==> src/rtl/deadlock_block_aggregator.sv <==
// deadlock_block_aggregator: confirms a deadlock when monitors stay blocked without progress for TIMEOUT cycles
//   clock, reset (async, active-low)
//   enable        detection enable
//   block_sigs    per-monitor block flags
//   progress      top-level handshake pulse, cancels the watch
//   clear         synchronous clear of a sticky report
//   deadlock      sticky deadlock flag
//   deadlock_idx  lowest-index monitor in deadlock_mask
//   deadlock_mask monitors continuously blocked over the whole window
//   watching      high while a window is being timed
module deadlock_block_aggregator #(
  parameter int N_MON   = 4,
  parameter int TIMEOUT = 1024,
  parameter int CNT_W   = 16,
  parameter int IDX_W   = 2
) (
  input  logic             clock,
  input  logic             reset,
  input  logic             enable,
  input  logic [N_MON-1:0] block_sigs,
  input  logic             progress,
  input  logic             clear,
  output logic             deadlock,
  output logic [IDX_W-1:0] deadlock_idx,
  output logic [N_MON-1:0] deadlock_mask,
  output logic             watching
);
  typedef enum logic [1:0] {IDLE, WATCH, REPORTED} state_t;
  state_t state_q, state_d;
  logic [CNT_W-1:0] cnt_q, cnt_d;
  logic [N_MON-1:0] mask_q, mask_d, dmask_d;
  logic [IDX_W-1:0] didx_d;
  logic dl_d, cond;
  logic [N_MON-1:0] live;
  function automatic logic [IDX_W-1:0] low_idx(input logic [N_MON-1:0] v);
    logic [IDX_W-1:0] r;
    r = '0;
    for (int i = N_MON - 1; i >= 0; i--)
      if (v[i]) r = IDX_W'(i);
    return r;
  endfunction
  assign cond = enable & (|block_sigs) & ~progress;
  assign live = mask_q & block_sigs;
  always_comb begin
    state_d = state_q;
    cnt_d   = cnt_q;
    mask_d  = mask_q;
    dl_d    = deadlock;
    dmask_d = deadlock_mask;
    didx_d  = deadlock_idx;
    if (clear) begin
      state_d = IDLE;
      cnt_d   = '0;
      mask_d  = '0;
      dl_d    = 1'b0;
      dmask_d = '0;
      didx_d  = '0;
    end else if (state_q == IDLE) begin
      if (cond && TIMEOUT == 1) begin
        state_d = REPORTED;
        dl_d    = 1'b1;
        dmask_d = block_sigs;
        didx_d  = low_idx(block_sigs);
      end else if (cond) begin
        state_d = WATCH;
        cnt_d   = CNT_W'(1);
        mask_d  = block_sigs;
      end
    end else if (state_q == WATCH) begin
      if (!cond) begin
        state_d = IDLE;
        cnt_d   = '0;
        mask_d  = '0;
      end else if (live == '0) begin
        // a different set of monitors is blocked: restart the window on it
        cnt_d  = CNT_W'(1);
        mask_d = block_sigs;
      end else if (cnt_q == CNT_W'(TIMEOUT - 1)) begin
        state_d = REPORTED;
        dl_d    = 1'b1;
        dmask_d = live;
        didx_d  = low_idx(live);
      end else begin
        cnt_d  = cnt_q + CNT_W'(1);
        mask_d = live;
      end
    end
  end
  always_ff @(posedge clock or negedge reset) begin
    if (!reset) begin
      state_q       <= IDLE;
      cnt_q         <= '0;
      mask_q        <= '0;
      deadlock      <= 1'b0;
      deadlock_mask <= '0;
      deadlock_idx  <= '0;
    end else begin
      state_q       <= state_d;
      cnt_q         <= cnt_d;
      mask_q        <= mask_d;
      deadlock      <= dl_d;
      deadlock_mask <= dmask_d;
      deadlock_idx  <= didx_d;
    end
  end
  assign watching = (state_q == WATCH);
endmodule

==> config.mk <==
export PLATFORM = ihp-sg13g2
export DESIGN_NAME = deadlock_block_aggregator
export DESIGN_NICKNAME = d
export VERILOG_FILES = /design/src/rtl/deadlock_block_aggregator.sv
export SDC_FILE = /design/constraint.sdc
export NUM_CORES = 1
export LEC_CHECK = 0
export ABC_AREA = 1
export BUFFER_PORTS_ARGS = -buffer_cell sg13g2_buf_2
export CAP_MARGIN = 10
export CORE_MARGIN = 25
export CORE_UTILIZATION = 52
export CTS_CLUSTER_SIZE = 7
export DETAILED_ROUTE_END_ITERATION = 8
export HOLD_SLACK_MARGIN = 0.1
export PLACE_DENSITY = 0.77
export SYNTH_ARGS = -nofsm -noshare
export SYNTH_HDL_FRONTEND = slang
export SYNTH_SLANG_ARGS = --single-unit
==> constraint.sdc <==
create_clock -name clock -period 1.1 [get_ports clock]
set_input_delay 0.11 -clock clock [delete_from_list [all_inputs] [get_ports clock]]
set_output_delay 0.11 -clock clock [all_outputs]
set_load 0.01 [all_outputs]
# After elaboration in Yosys (flattened, before gate mapping)
# Cells that the tools add are included.
# totals
ff_bits,29
input_bits,9
elab_cells,72
# op_classes
add_sub_neg,1
eq_ne,8
n_mux,43
bitwise,4
n_reduce_logical,10
# ops
op,count
$mux 16,7
$mux 4,13
$mux 2,17
$add 16x1->16 const B,1
$eq 16x10->1 const B,1
$mux 1,6
$reduce_bool 2->1,3
$ne 5x5->1 const B,1
$reduce_and 5->1,1
$and 4x4->4,1
$logic_not 4->1,1
$ne 2x2->1 const B,2
$ne 4x2->1 const B,1
$ne 4x4->1 const B,1
$reduce_and 4->1,1
$reduce_or 4->1,1
$ne 3x3->1 const B,1
$reduce_and 3->1,1
$reduce_bool 3->1,1
$and 1x1->1,2
$eq 2x1->1 const B,1
$logic_not 2->1,1
$not 1->1,1

# Depth between registers and ports, before layout
# Gate-level depths: netlist (run 1).
# logic_depth
word_depth,11
mapped_depth,11
mapped_depth_nobuf,11

# Worst setup path after synthesis (run 1)
# No wires, ideal clock.
# synth_timing
kind,reg2reg
start,register cnt_q[0]
end,register deadlock_idx[1]
setup_ns,0.118
arrival_ns,1.061
setup_slack_ns,-0.079
stages_incl_launch_ff,12
n_path_buf,1
synth_period_minus_slack_ns,1.179
path_cell_list,dfrbpq_1 > nand3_1 > nor2b_2 > nand2_2 > nor2_2 > nand2_2 > inv_2 > nand4_1 > buf_4 > nor2_2 > nand3b_1 > nand2_1
# synth_between
elab_chain_cells,3
# synth_lines
element,line_no,text
from (decl),30,"logic [CNT_W-1:0] cnt_q, cnt_d;"
from (signal assigned),99,cnt_q <= cnt_d;
$eq 16x10->1,78,end else if (cnt_q == CNT_W'(TIMEOUT - 1)) begin
$reduce_bool 2->1 (no source line),--,
$reduce_and 5->1 (no source line),--,
to (signal assigned),103,deadlock_idx <= didx_d;
to (decl),24,"output logic [IDX_W-1:0] deadlock_idx,"
# Every way passes these cells.
# A chain may end at the register's enable or synchronous reset.

# Worst setup path after layout (run 1)
# layout_timing
start,register cnt_q[2]
end,register cnt_q[8]
# layout_between
elab_chain_cells,7
# layout_lines
element,line_no,text
$add 16x1->16,84,cnt_d = cnt_q + CNT_W'(1);
$mux 16,78,
$mux 16,74,end else if (live == '0) begin
$mux 16,70,if (!cond) begin
$mux 16,69,end else if (state_q == WATCH) begin
$mux 16,58,end else if (state_q == IDLE) begin
$mux 16,51,if (clear) begin
# Parallel ways exist; a longest one is shown, timed or not. The select of a mux whose other input is x is not followed.

==> impl_metrics.csv, run 1 <==
group,metric,value,unit
sta,slew-limit-headroom,91.0,%
setup_path,crit_arrival,1.30,ns
synth,synth_area_leaders,"dfrbpq_1 52%, nand2_1 8.8%, nor2_1 7.8%",
setup_path,critical_path.cell_chain,"nand3_1 > nor2b_2 > nand2_2 > nor2_2 > buf_1 > nand2_2 > nand2_2 > inv_4 > nand2_2 > nor2b_2 > a21oi_1 > nor2b_1",
setup_path,reg2reg_slack,-0.1,ns
floorplan,die_w,122,um
place,gp_congestion,0.501,
place,preCtsSetupSlack,-0.0888,ns
setup_path,cp_top_family,"simple AND/OR/NAND/NOR gates",
synth,muxShareOfSynthArea,0,%
detailed_routing,drc,0,
global_routing,grt.total_usage,5.15,%
flow_run,drv_cap,0,
synth,synth_cells,186,
global_routing,antenna_found_initial,0,
cts,cts_root_buf,"buf_4",
final_layout,drive_above_1_share,29.5,%
setup_path,slowest_stage,"dfrbpq_2",
sta,hold_viol,0,
setup_path,cpPeakStageDelay,0.19,ns
final_layout,fin_nets,289,
final_layout,syn_to_final_growth,38.2,%
floorplan,fp.dieH,122,um
synth,synth_compound_area_share,9.43,%
setup_path,r2r_end,"cnt_q[8]",
setup_path,cp_num_buf_inv,2,
place,portBuffers,16,
detailed_routing,wirelength,5.75,mm
detailed_routing,drt_iter0_drc,73,
setup_path,rr_worst_depth,12,
synth,synth_cell_types,20,
setup_path,path_max_fanout,6,
global_routing,grt_start_max_net_pins,9,
setup_path,startpoint,"cnt_q[2]",
floorplan,rows,18,
setup_path,path_class,"flip-flop to flip-flop",
synth,synth_comb_area_leader,"simple AND/OR/NAND/NOR gates",
cts,cts_hold_buf,0,
floorplan,coreArea,4870,um2
detailed_routing,metal3_length,2.36,mm
cts,cts_made_buffers,9,
synth,synth_xor_area_share,0,%
detailed_routing,via_per_inst,5.61,
cts,h-tree-depth,3,
setup_path,cp-start-kind,"flip-flop",
setup_path,required,1.20,ns
floorplan,initial_utilization,55.7,%
final_layout,fillCellCount,205,
cts,clockBufferDepth,2,
synth,synth_nets,195,
synth,synth_area_leader_cell,"dfrbpq_1",
place,dp.cells,263,
status,failed_checks,"negative setup slack",
sta,rsz0062_at_grt,"yes",
sta,period_needed,1.20,ns
global_routing,grt_pass1_wl,8.44,mm
synth,ys_seq_area_share,52.4,%
min_path,hp-class,"input pin to async pin",
final_layout,fin_cells,285,
power_and_ir_drop,peakVddDrop,8980,uV
floorplan,die_area,14900,um2
global_routing,grt_remaining_overflow,0,
synth,yosys.area_share.simple,32.7,%
global_routing,first_global_vias,1480,
sta,skew,0.00753,ns
setup_path,rr_startpoint,"cnt_q[2]",
place,place_hpwl,4.15,mm
setup_path,cp-end-kind,"flip-flop",
sta,slew_viol_final,0,
sta,report.final.setup_viol,29,
detailed_routing,ant_nets,0,
power_and_ir_drop,leakagePower,95.3,nW
detailed_routing,vias,1599,
detailed_routing,metal2_length,3.13,mm
synth,avgSynthCellArea,14.6,um2
sta,fin_ws,-0.0992,ns
cts,cts_tree,"done",
synth,syn_area,2710,um2
status,status,"finished, violations left",
sta,tightestPinTransition,0.225,ns
detailed_routing,drt_pass1_iterations,4,
sta,post-route-period-util,109,%
floorplan,n_tap_cell,0,
final_layout,antenna_cells,0,
synth,yosysWarnings,1,
detailed_routing,wl_per_cell,20.2,um
detailed_routing,wl_metal4,255,um
power_and_ir_drop,power_density,717,nW/um2
cts,clk_pin_slew,0.04,ns
sta,timing.hold.ws,0.123,ns
floorplan,ioPinCount,17,
cts,clock_latency,0.22,ns
synth,synth_top_area_share,52.4,%
setup_path,cpMostUsedCell,"nand2_2",
sta,fmax,834,MHz
sta,drv_fanout,0,
cts,cts_sinks,29,
synth,synth-seq-cells,29,
-- registers in the layout, indices dropped and copies added (netlist names) --
signal and flops:
state_q 2, deadlock_mask 4, cnt_q 16, mask_q 4, deadlock 1, deadlock_idx 2
-- where the power goes --
part / switching [W] / total (W) / internal, W
logic: 0.000282 / 0.000501 / 0.000219
registers: 0.0000346 / 0.00157 / 0.00154
clock network: 0.000264 / 0.000612 / 0.000347
-- metrics by stage --
step	cell area, um2	TNS, ns	utilization [%]	power (W)
2_1_floorplan	2710	-0.260	-	0.00176
3_3_place_gp	3290	-0.248	67.7	0.00193
3_5_place_dp	3290	-0.867	67.7	0.00195
4_1_cts	3540	-0.342	72.8	0.00258
5_1_grt	3750	-4.41	77.0	0.00280
6_report	3750	-1.80	77.0	0.00269
-- logic make-up (layout without fill, tap and decap cells) --
| logic type | after synthesis | count (layout) |
|---|---|---|
| buffers and inverters | 24 | 123 |
| AO/OA/AOI/OAI | 27 | 27 |
| AND/OR/NAND/NOR | 106 | 106 |
| flip-flops | 29 | 29 |
-- area by class of cell --
class                   count  area, um2  share of cell area [%]
clock inverters             3       16.3                   0.436
flip-flops and latches     29       1430                    38.2
clock buffers              13        160                    4.26
multi-input cells         133       1300                    34.8
repair buffers             85        700                    18.7
inverters                  22        136                    3.63
-- routing by layer --
| layer | track usage, % | vias to the layer above | share of wire [%] |
|---|---|---|---|
| Metal4 | 0 | 0 | 4.4 |
| Metal3 | 7.68 | 44 | 41 |
| Metal2 | 13.6 | 720 | 54 |
| Metal5 | 0 | - | 0 |
| Metal1 | - | 835 | - |
-- timing repair --
| item | in CTS | in global routing |
|---|---|---|
| setup buffers | 1 | 5 |
| resized for setup | 14 | 37 |
| setup endpoints to repair | 26 | 29 |
| pin swaps | 6 | 14 |
-- placed cells by master (no fill, tap or decap) --
| cell type | netlist | routed |
|---|---|---|
| a21o_1 | 1 | 1 |
| a21oi_1 | 13 | 8 |
| a21oi_2 | 0 | 5 |
| a22oi_1 | 4 | 4 |
| buf_1 | 0 | 67 |
| buf_2 | 1 | 19 |
| buf_4 | 1 | 9 |
| buf_8 | 0 | 3 |
| dfrbpq_1 | 29 | 23 |
| dfrbpq_2 | 0 | 6 |
| inv_1 | 19 | 20 |
| inv_2 | 3 | 3 |
| inv_4 | 0 | 2 |
| nand2_1 | 33 | 24 |
| nand2_2 | 3 | 12 |
| nand3_1 | 16 | 16 |
| nand3b_1 | 1 | 1 |
| nand4_1 | 3 | 3 |
| nor2_1 | 29 | 18 |
| nor2_2 | 2 | 13 |
| nor2b_1 | 3 | 2 |
| nor2b_2 | 4 | 5 |
| nor3_1 | 10 | 5 |
| nor3_2 | 0 | 5 |
| nor4_2 | 0 | 2 |
| o21ai_1 | 9 | 9 |
-- synthesized netlist by cell type (all sizes together) --
cell type	instances
nand2	36
nor4	2
buf	2
a21o	1
o21ai	9
inv	22
nor2	31
nand3b	1
nor3	10
nand4	3
dfrbpq	29
nand3	16
a21oi	13
a22oi	4
nor2b	7
-- worst max-delay path by stage --
stage / endpoint / slack [ns] / depth (start not counted)
after global placement: cnt_q[11] / -0.03 / 9
after CTS: deadlock_idx[1] / -0.05 / 10
after global routing: cnt_q[8] / -0.19 / 10
after floorplan: deadlock_idx[1] / -0.06 / 11
after detailed placement: cnt_q[8] / -0.09 / 12
final: cnt_q[8] / -0.1 / 12
No activity file was read; power rests on OpenSTA's default activity.
==> run 2: changes to the inputs <==
Settings changed: RECOVER_POWER set to 25.
==> run 2 against run 1 <==
The flow still finishes with violations (negative setup slack). Via count increased by 0.13%. Worst setup slack improved by 0.00059 ns. Fmax about the same. Sequential cell count unchanged. Critical path type unchanged. Highest routed layer unchanged.
==> impl_metrics.csv, run 2 (synthesized netlist as in run 1, its figures left out) <==
group,metric,value,unit
status,status,"finished, violations left",
status,failed_checks,"negative setup slack",
setup_path,path_max_fanout,6,
sta,drv_fanout,0,
detailed_routing,via_per_inst,5.62,
sta,slew_viol_final,0,
detailed_routing,metal3_length,2.35,mm
sta,slew-limit-headroom,91.1,%
global_routing,grt_start_max_net_pins,9,
detailed_routing,drc,0,
detailed_routing,wirelength,5.75,mm
power_and_ir_drop,leakagePower,95.2,nW
floorplan,initial_utilization,55.7,%
sta,hold_viol,0,
final_layout,largest_register_ffs,16,
sta,fmax,834,MHz
floorplan,n_tap_cell,0,
global_routing,grt.total_usage,5.15,%
setup_path,cp-end-kind,"flip-flop",
cts,clockBufferDepth,2,
detailed_routing,wl_metal4,271,um
final_layout,utilization,77.0,%
setup_path,path_class,"flip-flop to flip-flop",
detailed_routing,dr.max_layer_used,"Metal4",
final_layout,fin_nets,289,
sta,timing.hold.ws,0.132,ns
setup_path,crit_arrival,1.30,ns
setup_path,cp_num_buf_inv,2,
place,dp.cells,263,
floorplan,ioPinCount,17,
setup_path,cpMostUsedCell,"nand2_2",
sta,tightestPinTransition,0.224,ns
setup_path,required,1.20,ns
cts,cts_root_buf,"buf_4",
cts,cts_sinks,29,
place,preCtsSetupSlack,-0.0888,ns
setup_path,cp-start-kind,"flip-flop",
detailed_routing,drt_pass1_iterations,4,
final_layout,drive_above_1_share,29.1,%
global_routing,grt_pass1_wl,8.44,mm
final_layout,most-common-layout-cells,"68 x buf_1, 24 x nand2_1, 23 x dfrbpq_1",
detailed_routing,ant_nets,0,
setup_path,cpPeakStageDelay,0.19,ns
cts,h-tree-depth,3,
detailed_routing,metal2_length,3.12,mm
flow_run,drv_cap,0,
detailed_routing,vias,1601,
cts,cts_tree,"done",
sta,period_needed,1.20,ns
detailed_routing,wl_per_cell,20.2,um
final_layout,regMostFlops,"cnt_q",
cts,cts_made_buffers,9,
setup_path,critical_path.cell_chain,"nand3_1 > nor2b_2 > nand2_2 > nor2_2 > buf_1 > nand2_2 > nand2_2 > inv_4 > nand2_2 > nor2b_2 > a21oi_1 > nor2b_1",
final_layout,final_common_cell,"buf_1",
cts,clk_pin_slew,0.04,ns
sta,report.final.setup_viol,29,
setup_path,cp_top_family,"simple AND/OR/NAND/NOR gates",
floorplan,die_w,122,um
sta,fin_ws,-0.0986,ns
place,portBuffers,16,
place,place_hpwl,4.15,mm
sta,rsz0062_at_grt,"yes",
place,gp_congestion,0.501,
global_routing,first_global_vias,1480,
min_path,hp-class,"input pin to flip-flop",
cts,clock_latency,0.22,ns
floorplan,die_area,14900,um2
setup_path,reg2reg_slack,-0.1,ns
global_routing,grt_remaining_overflow,0,
final_layout,syn_to_final_growth,38.2,%
setup_path,slowest_stage,"dfrbpq_2",
sta,post-route-period-util,109,%
power_and_ir_drop,peakVddDrop,8970,uV
cts,cts_hold_buf,0,
sta,skew,0.00754,ns
final_layout,fin_cells,285,
floorplan,coreArea,4870,um2
final_layout,top_regs,"cnt_q x16, deadlock_mask x4, mask_q x4",
floorplan,fp.dieH,122,um
floorplan,rows,18,
final_layout,antenna_cells,0,
power_and_ir_drop,power_density,717,nW/um2
detailed_routing,drt_iter0_drc,73,
global_routing,antenna_found_initial,0,
run 2: timing repair:
action / CTS / global route
setup buffers: 1 / 5
pin swaps: 6 / 14
endpoints found under the setup margin: 26 / 29
resized for setup: 14 / 37
run 2: layer usage:
layer   vias to the layer above  GRT usage [%]
Metal4                        0              0
Metal2                      718           13.6
Metal5                        -              0
Metal1                      835              -
Metal3                       48           7.68
run 2: final timing paths:
| kind | from | endpoint | depth (start not counted) |
|---|---|---|---|
| max | cnt_q[2] | cnt_q[8] | 12 |
| min | clear | deadlock | 3 |
| max reg2reg | cnt_q[2] | cnt_q[8] | 12 |
| min reg2reg | deadlock_mask[0] | deadlock_mask[0] | 2 |
| max in group asynchronous | reset | mask_q[0] | 2 |
| min in group asynchronous | reset | cnt_q[4] | 1 |
run 2: metrics by stage:
step / cell area, um2 / power, W / TNS [ns]
after detailed placement: 3290 / 0.00195 / -0.867
after global routing: 3740 / 0.00280 / -4.41
after floorplan: 2710 / 0.00176 / -0.260
after CTS: 3540 / 0.00258 / -0.342
final: 3740 / 0.00269 / -1.79
after global placement: 3290 / 0.00193 / -0.248
run 2: cell type report:
class	instances	area [um2]
flip-flops and latches	29	1430
multi-input cells	133	1300
fillers	205	1120
repair buffers	85	699
clock buffers	13	160
inverters	22	136
clock inverters	3	16.3
run 2: worst reg2reg max path: cells and delay by family, from the launching register on:
kind / cells / stage delay [ns]
AO/OA/AOI/OAI: 1 / 0.07
buffers and inverters: 2 / 0.16
flip-flops: 1 / 0.19
AND/OR/NAND/NOR: 9 / 0.66
run 2: report_power, final:
part           total, W  internal (W)  switching, W
clock network  0.000612      0.000347      0.000264
registers       0.00157       0.00154     0.0000345
logic          0.000501      0.000218      0.000283
total           0.00269       0.00211      0.000582
